File: config.mk
export PLATFORM = ihp-sg13g2
export DESIGN_NAME = uart_rx_fifo
export DESIGN_NICKNAME = d
export VERILOG_FILES = /design/src/rtl/uart_pkg.sv /design/src/rtl/uart_fifo_mem.sv /design/src/rtl/uart_rx_fifo.sv
export SDC_FILE = /design/constraint.sdc
export NUM_CORES = 1
export LEC_CHECK = 0
export BUFFER_PORTS_ARGS = -buffer_cell sg13g2_buf_2
export CAP_MARGIN = 0
export CORE_ASPECT_RATIO = 2
export CORE_MARGIN = 17
export CORE_UTILIZATION = 25
export CTS_CLUSTER_DIAMETER = 60
export CTS_CLUSTER_SIZE = 7
export DETAILED_ROUTE_END_ITERATION = 8
export SETUP_SLACK_MARGIN = 0.4
export SYNTH_ARGS = -nofsm -noshare
export SYNTH_HDL_FRONTEND = slang
export SYNTH_SLANG_ARGS = --single-unit
export TNS_END_PERCENT = 5
File: constraint.sdc
create_clock -name i_clk -period 2.1 [get_ports i_clk]
set_clock_uncertainty 0.05 [all_clocks]
set_input_delay 0.21 -clock i_clk [delete_from_list [all_inputs] [get_ports i_clk]]
set_output_delay 0.21 -clock i_clk [all_outputs]
set_load 0.02 [all_outputs]
File: src/rtl/uart_pkg.sv
// Shared UART constants for the loopback path: data width, board clock and FIFO defaults.
package uart_pkg;

  localparam int UART_DATA_W        = 8;
  localparam int CLK_FREQ_HZ        = 27_000_000;
  localparam int DEFAULT_DEPTH      = 16;
  localparam int DEFAULT_GAP_CYCLES = 2_000_000;

  // Occupancy counter must represent 0..depth inclusive.
  function automatic int cnt_width(input int depth);
    return $clog2(depth) + 1;
  endfunction

endpackage

File: src/rtl/uart_fifo_mem.sv
// Simple dual-port RAM for the RX byte FIFO: synchronous write, asynchronous read, no reset.
module uart_fifo_mem
  import uart_pkg::*;
#(
  parameter int DEPTH = DEFAULT_DEPTH,
  parameter int WIDTH = UART_DATA_W
) (
  input  logic                     clk,
  input  logic                     wr_en,
  input  logic [$clog2(DEPTH)-1:0] wr_addr,
  input  logic [WIDTH-1:0]         wr_data,
  input  logic [$clog2(DEPTH)-1:0] rd_addr,
  output logic [WIDTH-1:0]         rd_data
);

  logic [WIDTH-1:0] mem [DEPTH];

  always_ff @(posedge clk) begin
    if (wr_en) begin
      mem[wr_addr] <= wr_data;
    end
  end

  assign rd_data = mem[rd_addr];

endmodule

File: src/rtl/uart_rx_fifo.sv
// Byte FIFO between uart_rx and uart_tx with a first-word fall-through output register.
// Optional TX pacing (idle gap after each transfer) is enabled by defining UART_FIFO_PACE_EN.
module uart_rx_fifo
  import uart_pkg::*;
#(
  parameter int DEPTH      = DEFAULT_DEPTH,
  parameter int GAP_CYCLES = DEFAULT_GAP_CYCLES
) (
  input  logic                   i_clk,
  input  logic                   i_rst,
  input  logic                   i_rx_done,
  input  logic [7:0]             i_rx_data,
  output logic                   o_rx_ack,
  output logic                   o_tx_valid,
  output logic [7:0]             o_tx_data,
  input  logic                   i_tx_ready,
  output logic [$clog2(DEPTH):0] o_count,
  output logic                   o_empty,
  output logic                   o_full,
  output logic                   o_overflow
);

  localparam int PTR_W = $clog2(DEPTH);
  localparam int CNT_W = cnt_width(DEPTH);
  localparam int GAP_W = $clog2(GAP_CYCLES + 1);
  localparam logic [CNT_W-1:0] FULL_CNT = CNT_W'(DEPTH);

  logic                   rx_ack_reg, rx_ack_next;
  logic                   overflow_reg, overflow_next;
  logic [PTR_W-1:0]       wr_ptr_reg, wr_ptr_next;
  logic [PTR_W-1:0]       rd_ptr_reg, rd_ptr_next;
  logic [CNT_W-1:0]       count_reg, count_next;
  logic                   out_full_reg, out_full_next;
  logic [UART_DATA_W-1:0] tx_data_reg, tx_data_next;
  logic [GAP_W-1:0]       pace_cnt_reg, pace_cnt_next;

  logic                   capture;
  logic                   full;
  logic                   push;
  logic                   tx_valid;
  logic                   pop;
  logic                   mem_nonempty;
  logic                   load;
  logic [UART_DATA_W-1:0] mem_rd_data;

  uart_fifo_mem #(
    .DEPTH (DEPTH),
    .WIDTH (UART_DATA_W)
  ) u_mem (
    .clk     (i_clk),
    .wr_en   (push),
    .wr_addr (wr_ptr_reg),
    .wr_data (i_rx_data),
    .rd_addr (rd_ptr_reg),
    .rd_data (mem_rd_data)
  );

  always_comb begin
    capture  = i_rx_done && !rx_ack_reg;
    full     = (count_reg == FULL_CNT);
    push     = capture && !full;
    tx_valid = out_full_reg && (pace_cnt_reg == '0);
    pop      = tx_valid && i_tx_ready;
    // Memory occupancy is the total count minus the output register's byte.
    mem_nonempty = (count_reg != {{PTR_W{1'b0}}, out_full_reg});
    load     = mem_nonempty && (!out_full_reg || pop);
  end

  always_comb begin
    rx_ack_next   = rx_ack_reg;
    overflow_next = overflow_reg;
    wr_ptr_next   = wr_ptr_reg;
    rd_ptr_next   = rd_ptr_reg;
    count_next    = count_reg;
    out_full_next = out_full_reg;
    tx_data_next  = tx_data_reg;
    pace_cnt_next = pace_cnt_reg;

    if (!i_rx_done) begin
      rx_ack_next = 1'b0;
    end else if (capture) begin
      rx_ack_next = 1'b1;
    end

    // A full buffer drops the byte but still acknowledges so uart_rx never stalls.
    if (capture && full) begin
      overflow_next = 1'b1;
    end

    if (push) begin
      wr_ptr_next = wr_ptr_reg + PTR_W'(1);
    end

    if (load) begin
      rd_ptr_next   = rd_ptr_reg + PTR_W'(1);
      tx_data_next  = mem_rd_data;
      out_full_next = 1'b1;
    end else if (pop) begin
      out_full_next = 1'b0;
    end

    case ({push, pop})
      2'b10:   count_next = count_reg + CNT_W'(1);
      2'b01:   count_next = count_reg - CNT_W'(1);
      default: count_next = count_reg;
    endcase

`ifdef UART_FIFO_PACE_EN
    if (pop) begin
      pace_cnt_next = GAP_W'(GAP_CYCLES);
    end else if (pace_cnt_reg != '0) begin
      pace_cnt_next = pace_cnt_reg - GAP_W'(1);
    end
`else
    pace_cnt_next = '0;
`endif
  end

  always_ff @(posedge i_clk) begin
    if (i_rst) begin
      rx_ack_reg   <= 1'b0;
      overflow_reg <= 1'b0;
      wr_ptr_reg   <= '0;
      rd_ptr_reg   <= '0;
      count_reg    <= '0;
      out_full_reg <= 1'b0;
      tx_data_reg  <= '0;
      pace_cnt_reg <= '0;
    end else begin
      rx_ack_reg   <= rx_ack_next;
      overflow_reg <= overflow_next;
      wr_ptr_reg   <= wr_ptr_next;
      rd_ptr_reg   <= rd_ptr_next;
      count_reg    <= count_next;
      out_full_reg <= out_full_next;
      tx_data_reg  <= tx_data_next;
      pace_cnt_reg <= pace_cnt_next;
    end
  end

  assign o_rx_ack   = rx_ack_reg;
  assign o_tx_valid = tx_valid;
  assign o_tx_data  = tx_data_reg;
  assign o_count    = count_reg;
  assign o_empty    = (count_reg == '0);
  assign o_full     = full;
  assign o_overflow = overflow_reg;

endmodule
# ---- Yosys cells after proc, flatten, opt, wreduce, memory -nomap -nowiden
# Memories as Yosys holds them, arrays and structs flattened. A register that Yosys moved wholly into a read port is not among the register bits.
# Cells that the tools add are included.
dict set report classes {
  addsub 4
  n_eq_ne 4
  n_mux 5
  n_bitwise 1
  n_reduce_logical 13
}
# cell count
set ops {}
lappend ops {{case mux 5 bit (2 select lines)} 1}
lappend ops {{adder 4 x 1 -> 4 bit, second input constant} 2}
lappend ops {{adder 5 x 1 -> 5 bit, second input constant} 1}
lappend ops {{equality test 5 bit, second input constant} 1}
lappend ops {{logical AND 1 bit} 5}
lappend ops {{logical NOT 5 bit} 1}
lappend ops {{!= test 5 x 1 -> 1 bit} 1}
lappend ops {{subtractor 5 x 1 -> 5 bit, second input constant} 1}
lappend ops {{two-way mux 1 bit} 4}
lappend ops {{nonzero test 2 bit} 2}
lappend ops {{logical NOT 1 bit} 3}
lappend ops {{equality test 2 x 1 -> 1 bit, second input constant} 1}
lappend ops {{equality test 2 bit, second input constant} 1}
lappend ops {{OR reduction 2 bit} 1}
lappend ops {{logical OR 1 bit} 1}
lappend ops {{inverter 1 bit} 1}
dict set report word_totals {
  ff_bits 16
  ramBits 128
  in_bits 12
  wordCells 34
  memories 1
}
# memory words width read_ports rd_clocked_by_memory_dff wr line_no
set mem_list {}
lappend mem_list {u_mem.mem 16 8 1 1 1 uart_fifo_mem.sv:16} ;# logic [WIDTH-1:0] mem [DEPTH];

# ---- Logic depth before layout (Yosys ltp)
# Gate-level depths: netlist (run 1).
dict set report logic_depth {
  word_depth 5
  depth_mapped 9
  ltp_nobuf 6
}

# ---- Modules after synthesis
# A second synthesis (run 1) with hierarchy kept.
dict set report unflattened {
  hier_cells 512
  area_unflattened_um2 13095.7
}
# module instances cells_each area_per_inst_um2
set modules_own_cells {}
lappend modules_own_cells {uart_fifo_mem 1 386 10922.1}
lappend modules_own_cells {uart_rx_fifo 1 126 2173.6}

# ---- Worst setup path before layout (run 1)
# OpenSTA, ideal clock, no wires.
dict set report synth_timing {
  path_kind {reg-to-reg}
  startpoint {register count_reg[0] (netlist: o_count[0])}
  endpoint {memory u_mem.mem[0][0] in the netlist's numbering}
  setup_time_ns 0.122
  arrival_ns 1.098
  required_ns 1.928
  path_slack_ns 0.830
  path_stages_with_launch 10
  period_less_slack_ns 1.270
  cell_sequence {dfrbpq_1 -> buf_8 -> nor2_2 -> nand3_1 -> buf_8 -> inv_8 -> nor4_2 -> and2_1 -> buf_8 -> mux2_1}
}
dict set report synth_via {
  elab_chain_cells 5
}
# element line_no
set synth_rtl {}
lappend synth_rtl {{from (decl)} uart_rx_fifo.sv:32} ;# logic [CNT_W-1:0] count_reg, count_next;
lappend synth_rtl {{from (signal assigned)} uart_rx_fifo.sv:134} ;# count_reg <= count_next;
lappend synth_rtl {{equality test 5 bit} uart_rx_fifo.sv:60} ;# full = (count_reg == FULL_CNT);
lappend synth_rtl {{via o_full} uart_rx_fifo.sv:19} ;# output logic o_full,
lappend synth_rtl {{logical NOT 1 bit} uart_rx_fifo.sv:61} ;# push = capture && !full;
lappend synth_rtl {{logical AND 1 bit} uart_rx_fifo.sv:61}
lappend synth_rtl {{two-way mux 1 bit} uart_fifo_mem.sv:19} ;# if (wr_en) begin
lappend synth_rtl {{two-way mux 1 bit (implied by the code)} uart_fifo_mem.sv:20} ;# mem[wr_addr] <= wr_data;
lappend synth_rtl {{to (decl)} uart_fifo_mem.sv:16}
# The timed path passes the listed nets, and every way through them passes these cells.

# ---- Worst setup path in the final report (run 1)
dict set report layout_timing {
  startpoint {register count_reg[1] (netlist: o_count[1])}
  endpoint {memory u_mem.mem[12][6] in the netlist's numbering}
}
dict set report layout_via {
  elab_chain_cells 5
}
# element line_no
set layout_rtl {}
lappend layout_rtl {{equality test 5 bit} uart_rx_fifo.sv:60}
lappend layout_rtl {{logical NOT 1 bit} uart_rx_fifo.sv:61}
lappend layout_rtl {{logical AND 1 bit} uart_rx_fifo.sv:61}
lappend layout_rtl {{two-way mux 1 bit} uart_fifo_mem.sv:19}
lappend layout_rtl {{two-way mux 1 bit (implied by the code)} uart_fifo_mem.sv:20}
# No other way between the ends.

==> impl_results.md, run 1 <==
- Area Overhead vs Synth: 26.0%
- CTS tree: done
- Yosys warnings: 1
- Area leader, netlist: dfrbpq_1
- WL Metal2: about 15,000 um
- Clk pin slew, worst setup/hold paths: ~20 ps
- DR WL Metal3: a little under 8000 um
- Slew @ Worst Pin: about 570 ps
- DR iter-0 viols: about 220
- Rel. slew slack: around 77%
- First-pass GRT wire length: approximately 35,000 um
- Crit path max fanout: 8
- Number of I/O pins: 30
- Clock insertion delay at the later pin of the skew report: approximately 290 ps
- Sequential cell area: about 7400 um2
- Most numerous cell in the Yosys netlist: dfrbpq_1
- Top cells by area, synth: dfrbpq_1 57%, mux2_1 18%, mux4_1 9.3%
- Hold path startpoint: i_rx_done
- Setup tns final: 0 ps
- FILL cells: 3,317
- Most frequent cells after synthesis: 152 x dfrbpq_1, 134 x mux2_1, 32 x mux4_1, 29 x buf_1, 29 x nand2_1
- RSZ-0062 raised after global routing: true
- Maximum VDD drop: between 5 and 6 mV
- Initial DRT Pass Iterations: 4
- WL Metal4: between 400 and 500 um
- Clock buffer depth: 3
- Startpoint Class: flip-flop
- Post-route ant nets: 0
- Yosys top cell area share: between 50% and 60%
- Max capacitance violation total: 0
- Largest family of logic cells by synthesized area: multiplexers
- FF-to-FF Start: o_count[1]$_SDFFE_PP0P_
- Pre-CTS setup slack: about 360 ps
- GRT Overall Usage: 4.51%
- Avg Vias per Cell: slightly below 6
- XOR/XNOR share of the synthesized area: less than 1%
- Port Buffers: 29
- Post-Syn Area: between 10,000 and 15,000 um2
- H-tree depth: 5
- Max-fanout violation count: 1
- Hold Path End: o_rx_ack$_SDFFE_PP0P_
- Fin worst setup slack: approximately 440 ps
- Total length of routed wires: 23,000 um
- LEAKAGE: around 2300 nW
- Vias post-DR: ~4,500
- Fraction of the mapped netlist area in simple logic gates: 7.01%
- Largest net degree at the start of global routing: 17
- # diodes: 0
- Status: complete, but fails checks
- Grt total ovfl: 0
- Mux share of post-synthesis cell area: between 20% and 30%
- Tcrit/Tclk final: 79.2%
- Cells after synthesis: about 530
- Antenna violations before repair: 0
- Initial Util: about a quarter
- Vias in the first global route: about 4,700
- TritonCTS buffer count: 49
- Final net count: roughly 770
- HPWL after detailed placement: about 17,000 um
- Die height: between 300 and 400 um
- CP required: 2210 ps
- Area of the multi-input gates: slightly above 5000 um2
- Mapped Avg Cell Area: 24.8 um2
- Post-Route Utilization: between 30% and 40%
- Primary FF master, synth: dfrbpq_1
- Setup CP Type: flip-flop to flip-flop
- Reg-to-reg critical path endpoint: u_mem.mem[12][6]$_DFFE_PP_
- Rows: 85
- Slew Limit Fails: 0
- Peak Freq: 601 MHz
- Max reg flops: around 130
- Hold path depth: 2
- Share of cells above drive strength 1: 12.1%
- Die area: 70,300 um2
- Worst setup EP type: flip-flop
- Distinct cells, synth: 33
- Hold Path Class: primary input to flip-flop
- Total clock sinks: approximately 150
- Largest Register: u_mem.mem
- Yosys reg bits: 152
- Drc violations: 0
- Post-synthesis sequential area ratio: roughly 57%
- Final Wtd Congestion: around 0.44
- Failing checks: max-fanout violations
- Min Tclk post-route: 1660 ps
- WP data arrival: 1770 ps
- Reg2reg path depth: 6
- Final setup violating endpoints: 0
- Power per Cell Area: about 650 nW/um2
- Core area: 52,000 um2
- Compound-Gate Fraction of Synth Area: under 10%
- Die X: approximately 200 um
- Root buf cell: buf_16
- Tot Pwr: approximately 11 mW
- Avg WL per Cell: ~30 um
- Hold Fails Final Rpt: 0
- Tap cell count: 0
- R2R setup slack: about 440 ps
==> placed cells by master, fill, tap and decap left out <==
master and count:
nand3_1 11, nor2_2 2, nand3b_1 1, and4_1 2
nand2b_1 11, mux4_1 32, a21oi_1 17, or3_1 2
inv_8 1, and3_1 1, buf_4 1, mux2_1 134
inv_1 14, a21o_1 2, nand4_1 1, o21ai_1 5
buf_16 49, nand2_1 29, dfrbpq_1 152, xnor2_1 2
and2_1 6, buf_2 36, nor2b_1 11, or4_1 2
xor2_1 2, a221oi_1 2, dlygate4sd3_1 1, nor2_1 20
nor3_1 3, tiehi 152, a22oi_1 14, buf_1 40
nor4_2 2, a21oi_2 1
==> worst max-delay path, stage by stage (launching register included) <==
cell and delay, ps:
dfrbpq_1 250, nor2_2 60, nand3_1 120, inv_8 50, nor4_2 230, nand2_1 540, mux2_1 240
==> cells by family (layout without fill, tap and decap cells) <==
| kind of cell | Yosys count | count (layout) |
|---|---|---|
| other | 1 | 152 |
| XOR/XNOR | 4 | 4 |
| buffers and inverters | 63 | 142 |
| AND/OR/NAND/NOR | 104 | 104 |
| multiplexers | 166 | 166 |
| flip-flops | 152 | 152 |
| AO/OA/AOI/OAI | 41 | 41 |
==> area by class of cell <==
cell class,instances,share of cell area (%)
inverter,7,0.307
clock buffer,49,13.4
sequential,152,45.0
multi-input combinational,315,30.5
tie,152,6.66
clock inverter,8,0.263
timing repair buffer,78,3.91
==> where the power goes <==
part | internal (mW) | switching (mW)
sequential | 4.42 | 0.157
clock | 3.39 | 1.21
combinational | 0.919 | 0.659
total | 8.73 | 2.03
==> worst max path at each step <==
| stage | cells after the start | slack, ps | from | end |
|---|---|---|---|---|
| 5_1_grt | 7 | 320 | o_count[3]$_SDFFE_PP0P_ | u_mem.mem[11][2]$_DFFE_PP_ |
| 3_3_place_gp | 6 | 420 | o_count[1]$_SDFFE_PP0P_ | u_mem.mem[14][2]$_DFFE_PP_ |
| 6_report | 6 | 440 | o_count[1]$_SDFFE_PP0P_ | u_mem.mem[12][6]$_DFFE_PP_ |
| 4_1_cts | 7 | 410 | o_count[3]$_SDFFE_PP0P_ | u_mem.mem[13][7]$_DFFE_PP_ |
| 3_5_place_dp | 6 | 360 | o_count[1]$_SDFFE_PP0P_ | u_mem.mem[14][7]$_DFFE_PP_ |
| 2_1_floorplan | 9 | 830 | o_count[0]$_SDFFE_PP0P_ | u_mem.mem[0][0]$_DFFE_PP_ |
==> through the flow <==
stage	cell area, um2	hold slack [ps]	std cells
after floorplan	14200	249	682
after global placement	14300	243	702
after detailed placement	14300	244	702
after CTS	16600	26.0	761
after global routing	16600	5.82	761
final	16600	42.9	761
==> layer usage <==
layer / up-vias / share of wire [%] / GRT usage, %
Metal1: 2365 / - / -
Metal2: 2073 / 64 / 13.7
Metal3: 51 / 34 / 5.32
Metal4: 0 / 2.0 / 0
Metal5: - / 0 / 0
==> what timing repair did <==
| item | 4_1_cts | 5_1_grt |
|---|---|---|
| setup buffers | 1 | 0 |
| resized for setup | 0 | 1 |
| endpoints found under the setup margin | 8 | 38 |
| hold buffers | 1 | 0 |
| pin swaps | 1 | 0 |
| hold endpoints to repair | 2 | 0 |
No activity file was read; power rests on OpenSTA's default activity.
==> inputs of run 2 (changes only) <==
==> constraint.sdc (replaced) <==
create_clock -name i_clk -period 1.38 [get_ports i_clk]
set_clock_uncertainty 0.05 [all_clocks]
set_input_delay 0.138 -clock i_clk [delete_from_list [all_inputs] [get_ports i_clk]]
set_output_delay 0.138 -clock i_clk [all_outputs]
set_load 0.02 [all_outputs]
==> impl_results.md, run 2 (synthesis results as in run 1) <==
- Vias post-DR: between 4,000 and 5,000
- Clock insertion delay at the later pin of the skew report: 290 ps
- Total length of routed wires: roughly 24,000 um
- Non-Filler Instances: approximately 800
- Die area: between 70,000 and 80,000 um2
- Slew Limit Fails: 0
- Drc violations: 0
- GRT Overall Usage: between 4 and 5%
- Power per Cell Area: roughly 960 nW/um2
- Hold Path Class: primary input to flip-flop
- Gr busiest metal: Metal2
- Hold Fails Final Rpt: 0
- Reg2reg path depth: 7
- HPWL after detailed placement: around 18,000 um
- Root buf cell: buf_16
- GRT Metal3 Usage: roughly 5.8%
- First-pass GRT wire length: 36,700 um
- Max reg flops: 128
- Initial DRT Pass Iterations: 4
- Total clock sinks: ~150
- Status: complete, but fails checks
- Die X: between 150 and 200 um
- Setup CP Type: flip-flop to flip-flop
- Area of the multi-input gates: slightly above 5000 um2
- Sequential cell area: approximately 7400 um2
- DR iter-0 viols: 201
- Post-route ant nets: 0
- Slew @ Worst Pin: roughly 220 ps
- Setup tns final: 0 ps
- Number of I/O pins: 30
- Share of cells above drive strength 1: 17.0%
- Placed cells: 732
- Reg-to-reg critical path endpoint: rd_ptr_reg[3]$_SDFFE_PP0P_
- Antenna violations before repair: 0
- LEAKAGE: 2300 nW
- Critical path launch point: o_count[2]$_SDFFE_PP0P_
- CP required: around 1500 ps
- Maximum VDD drop: about 12 mV
- # diodes: 0
- Post-Route Utilization: roughly a third
- H-tree depth: 5
- Avg Vias per Cell: approximately 5.9
- Final Wtd Congestion: 0.438
- Core area: roughly 52,000 um2
- TritonCTS buffer count: roughly 50
- Failing checks: max-fanout violations
- Die height: 358 um
- Commonest non-fill, non-tap cell in the layout: tiehi
- RSZ-0062 raised after global routing: true
- Rows: 85
- Max capacitance violation total: 0
- Worst setup EP type: flip-flop
- Rel. slew slack: 91.2%
- CTS tree: done
- Initial Util: 25.3%
- Final setup violating endpoints: 0
- FF-to-FF Start: o_count[2]$_SDFFE_PP0P_
- Avg WL per Cell: about 30 um
- Max-fanout violation count: 1
- Most frequent cells in the layout: 152 x tiehi, 150 x dfrbpq_1, 134 x mux2_1
- FILL cells: around 3,200
- Peak Freq: between 700 and 800 MHz
- Worst setup path endpoint: rd_ptr_reg[3]$_SDFFE_PP0P_
- Metal4 Usage GRT: 0.0819%
- Metal2 usage: between 10% and 20%
- Port Buffers: 29
- Startpoint Class: flip-flop
- WP data arrival: ~1400 ps
- Clock buffer depth: 3
- Crit path max fanout: 5
- Tap cell count: 0
- Clk pin slew, worst setup/hold paths: around 20 ps
- R2R setup slack: 100 ps
- Grt total ovfl: 0
- Final net count: 810
- Tcrit/Tclk final: 93.1%
- Min Tclk post-route: between 1000 and 1500 ps
- Largest net degree at the start of global routing: 17
- Vias in the first global route: 4,990
- Largest Register: u_mem.mem
- Tot Pwr: between 15 and 20 mW
- Area Overhead vs Synth: 32.9%
run 2: cell types whose count changed in the layout (fill, tap and decap cells not counted), sizes merged:
cell | before | now
dlygate4sd3 | 1 | 4
buf | 126 | 166
run 2: power breakdown:
part	internal, mW	switching (mW)
Sequential	6.73	0.218
Combinational	1.72	1.16
Clock	5.15	1.81
run 2: stage by stage:
step | instance area (um2) | hold WS (ps) | worst slack (ps)
6_report | 17500 | 33.0 | 95.9
4_1_cts | 17300 | 4.27 | 121
2_1_floorplan | 14200 | 178 | 160
5_1_grt | 17500 | 9.23 | 9.69
3_3_place_gp | 14900 | 246 | 48.0
3_5_place_dp | 14900 | 246 | 41.4
run 2: worst min path at each step:
stage | start | end | slack [ps] | depth (start not counted)
2_1_floorplan | i_rx_done | o_rx_ack$_SDFFE_PP0P_ | 180 | 1
3_3_place_gp | o_tx_data[0]$_SDFFE_PP0P_ | o_tx_data[0]$_SDFFE_PP0P_ | 250 | 2
3_5_place_dp | o_tx_data[2]$_SDFFE_PP0P_ | o_tx_data[2]$_SDFFE_PP0P_ | 250 | 2
4_1_cts | i_rx_data[1] | u_mem.mem[3][1]$_DFFE_PP_ | 4 | 2
5_1_grt | i_rx_data[7] | u_mem.mem[6][7]$_DFFE_PP_ | 9 | 2
6_report | i_rx_data[7] | u_mem.mem[6][7]$_DFFE_PP_ | 30 | 2
run 2: critical path: stages, from the launching register on:
cell	delay, ps
dfrbpq_2	190
buf_8	80
or4_1	230
o21ai_1	130
a21oi_2	160
buf_1	110
nand3_1	60
mux2_1	160
run 2: cell type report:
cell class,instances,share of cell area [%]
clock buffer,49,12.7
clock inverter,8,0.249
inverter,7,0.291
multi-input combinational,315,29.1
sequential,152,42.7
tie,152,6.32
timing repair buffer,121,8.64
run 2: per-layer routing:
| layer | wire [um] | share of wire [%] | vias to the layer above |
|---|---|---|---|
| Metal1 | - | - | 2455 |
| Metal2 | 14300 | 59 | 2201 |
| Metal5 | 2 | 0.0083 | - |
| Metal3 | 8320 | 34 | 103 |
| Metal4 | 1570 | 6.5 | 2 |
run 2: what timing repair did:
item	CTS	global route
setup endpoints to repair	152	155
resized for setup	6	13
pin swaps	6	9
setup buffers	6	5
hold endpoints to repair	7	0
hold buffers	4	0
==> inputs of run 3 (changes only) <==
--- a/config.mk
+++ b/config.mk
@@ -11,7 +11,6 @@
 export CORE_MARGIN = 17
 export CORE_UTILIZATION = 25
 export CTS_CLUSTER_DIAMETER = 60
-export CTS_CLUSTER_SIZE = 7
 export DETAILED_ROUTE_END_ITERATION = 8
 export SETUP_SLACK_MARGIN = 0.4
 export SYNTH_ARGS = -nofsm -noshare
==> constraint.sdc (replaced) <==
create_clock -name i_clk -period 1.5 [get_ports i_clk]
set_clock_uncertainty 0.05 [all_clocks]
set_input_delay 0.15 -clock i_clk [delete_from_list [all_inputs] [get_ports i_clk]]
set_output_delay 0.15 -clock i_clk [all_outputs]
set_load 0.02 [all_outputs]
==> impl_results.md, run 3 (synthesis results as in run 1) <==
- Status: complete, but fails checks
- Failing checks: max-fanout violations
- Critical path launch point: o_count[1]$_SDFFE_PP0P_
- # diodes: 0
- LEAKAGE: between 2000 and 2500 nW
- Share of cells above drive strength 1: 17.5%
- Hold Path Class: primary input to flip-flop
- Setup CP Type: flip-flop to flip-flop
- Antenna violations before repair: 0
- Most used cell, CP: buf_8
- Total length of routed wires: roughly 24,000 um
- Area Overhead vs Synth: 31.1%
- Final Wtd Congestion: between 0.4 and 0.5
- Crit path max fanout: 8
- FF-to-FF Start: o_count[1]$_SDFFE_PP0P_
- Die height: ~360 um
- Comb power frac: between 10% and 20%
- H-tree depth: 5
- Startpoint Class: flip-flop
- Final net count: 807
- Placed inst area: roughly 15,000 um2
- Clock buffer depth: 3
- GRT Overall Usage: roughly 4.7%
- Vias in the first global route: just under 5,000
- Switch Pwr: around 2.9 mW
- TritonCTS buffer count: around 50
- Clk pin slew, worst setup/hold paths: 20 ps
- Sequential group share of total power: approximately two fifths
- Avg Vias per Cell: ~6
- CP bufs+invs: 4
- Most frequent cells in the layout: 152 x tiehi, 148 x dfrbpq_1, 134 x mux2_1
- Tcrit/Tclk final: roughly 87%
- Drc violations: 0
- Initial DRT Pass Iterations: 4
- Min Tclk post-route: 1310 ps
- Number of I/O pins: 30
- Largest net degree at the start of global routing: 17
- Worst setup EP type: flip-flop
- Post-route ant nets: 0
- Final setup violating endpoints: 0
- CP required: around 1600 ps
- Die area: between 70,000 and 80,000 um2
- WP data arrival: ~1400 ps
- Vias post-DR: ~4,800
- Largest Register: u_mem.mem
- Cell family with most CP delay: buffers and inverters
- First-pass GRT wire length: between 30,000 and 40,000 um
- Max reg flops: about 130
- WL Metal2: roughly 16,000 um
- Tap cell count: 0
- Sw Share: around a fifth
- Clock insertion delay at the later pin of the skew report: ~290 ps
- Max capacitance violation total: 0
- Rows: between 80 and 90
- DR iter-0 viols: between 200 and 300
- Setup tns final: 0 ps
- Slew Limit Fails: 0
- FILL cells: around 3,200
- Clock power frac: 41.7%
- Hold Fails Final Rpt: 0
- Peak Freq: around 770 MHz
- Final Cell Area: about 17,000 um2
- HPWL after detailed placement: between 15,000 and 20,000 um
- Slowest Stage Delay on Critical Path: ~250 ps
- Die X: between 150 and 200 um
- Slew @ Worst Pin: roughly 270 ps
- CTS tree: done
- Rel. slew slack: 89.2%
- Maximum VDD drop: 12.7 mV
- Power per Cell Area: between 800 and 900 nW/um2
- RSZ-0062 raised after global routing: true
- Slowest-stage cell, CP: or4_1
- DR WL Metal3: approximately 8200 um
- WL Metal4: around 520 um
- Total clock sinks: around 150
- Root buf cell: buf_16
- CP Cell Sequence: buf_8 > or4_1 > o21ai_1 > a21oi_2 > buf_2 > buf_8 > buf_8 > nand2_1 > a21oi_1
- Max-fanout violation count: 1
- Commonest non-fill, non-tap cell in the layout: tiehi
- Initial Util: between 20% and 30%
- Avg WL per Cell: 30.3 um
- Grt total ovfl: 0
- Hold path startpoint: i_rx_data[2]
- Internal Pwr Total: roughly 12 mW
- Port Buffers: 29
- Core area: around 52,000 um2
## run 3: cell count changes in the layout (fill, tap and decap cells not counted), sizes merged
cell         before  now
buf             166  165
dlygate4sd3       4    3
## run 3: metrics by stage
stage | worst slack [ps] | power (mW) | utilization (%) | hold WS, ps | std cells
6_report | 194 | 15.4 | 33.2 | 34.1 | 802
5_1_grt | 124 | 15.9 | 33.2 | 13.7 | 802
4_1_cts | 213 | 15.4 | 33.0 | 14.5 | 798
3_5_place_dp | -23.2 | 8.82 | 28.0 | 242 | 721
3_3_place_gp | 26.4 | 8.80 | 28.0 | 226 | 721
2_1_floorplan | 280 | 8.21 | - | 190 | 682
## run 3: final timing paths
| check | cells after the start | slack, ps | to |
|---|---|---|---|
| setup reg to reg | 9 | 190 | o_tx_data[3]$_SDFFE_PP0P_ |
| hold reg to reg | 2 | 250 | o_overflow$_SDFFE_PP0P_ |
| setup / recovery | 9 | 190 | o_tx_data[3]$_SDFFE_PP0P_ |
| hold / removal | 2 | 30 | u_mem.mem[0][2]$_DFFE_PP_ |
## run 3: final cells by class
type,count,area (um2),share of cell area (%)
Clock buffer,50,2230,12.9
Tie cell,152,1100,6.40
Timing Repair Buffer,118,1270,7.37
Clock inverter,8,43.5,0.253
Sequential cell,152,7450,43.3
Multi-Input combinational cell,315,5080,29.5
Inverter,7,50.8,0.295
## run 3: timing repair
action                                 4_1_cts  5_1_grt
pin swaps                                    9        6
gates resized for setup                     20       13
hold buffers                                 3        0
endpoints found under the hold margin        6        0
setup endpoints to repair                  149      152
setup buffers                               16        4
## run 3: power by group through the flow
stage / Clock, mW / Sequential, mW / Combinational, mW
6_report: 6.43 / 6.38 / 2.60
5_1_grt: 6.67 / 6.43 / 2.78
4_1_cts: 6.47 / 6.39 / 2.50
3_5_place_dp: 0 / 6.43 / 2.39
3_3_place_gp: 0 / 6.41 / 2.38
2_1_floorplan: 0 / 6.42 / 1.79
## run 3: layer usage
layer,global-route usage [%],part of all wire [%]
Metal2,14.1,64
Metal3,5.62,34
Metal4,0.195,2.1
Metal5,0,0
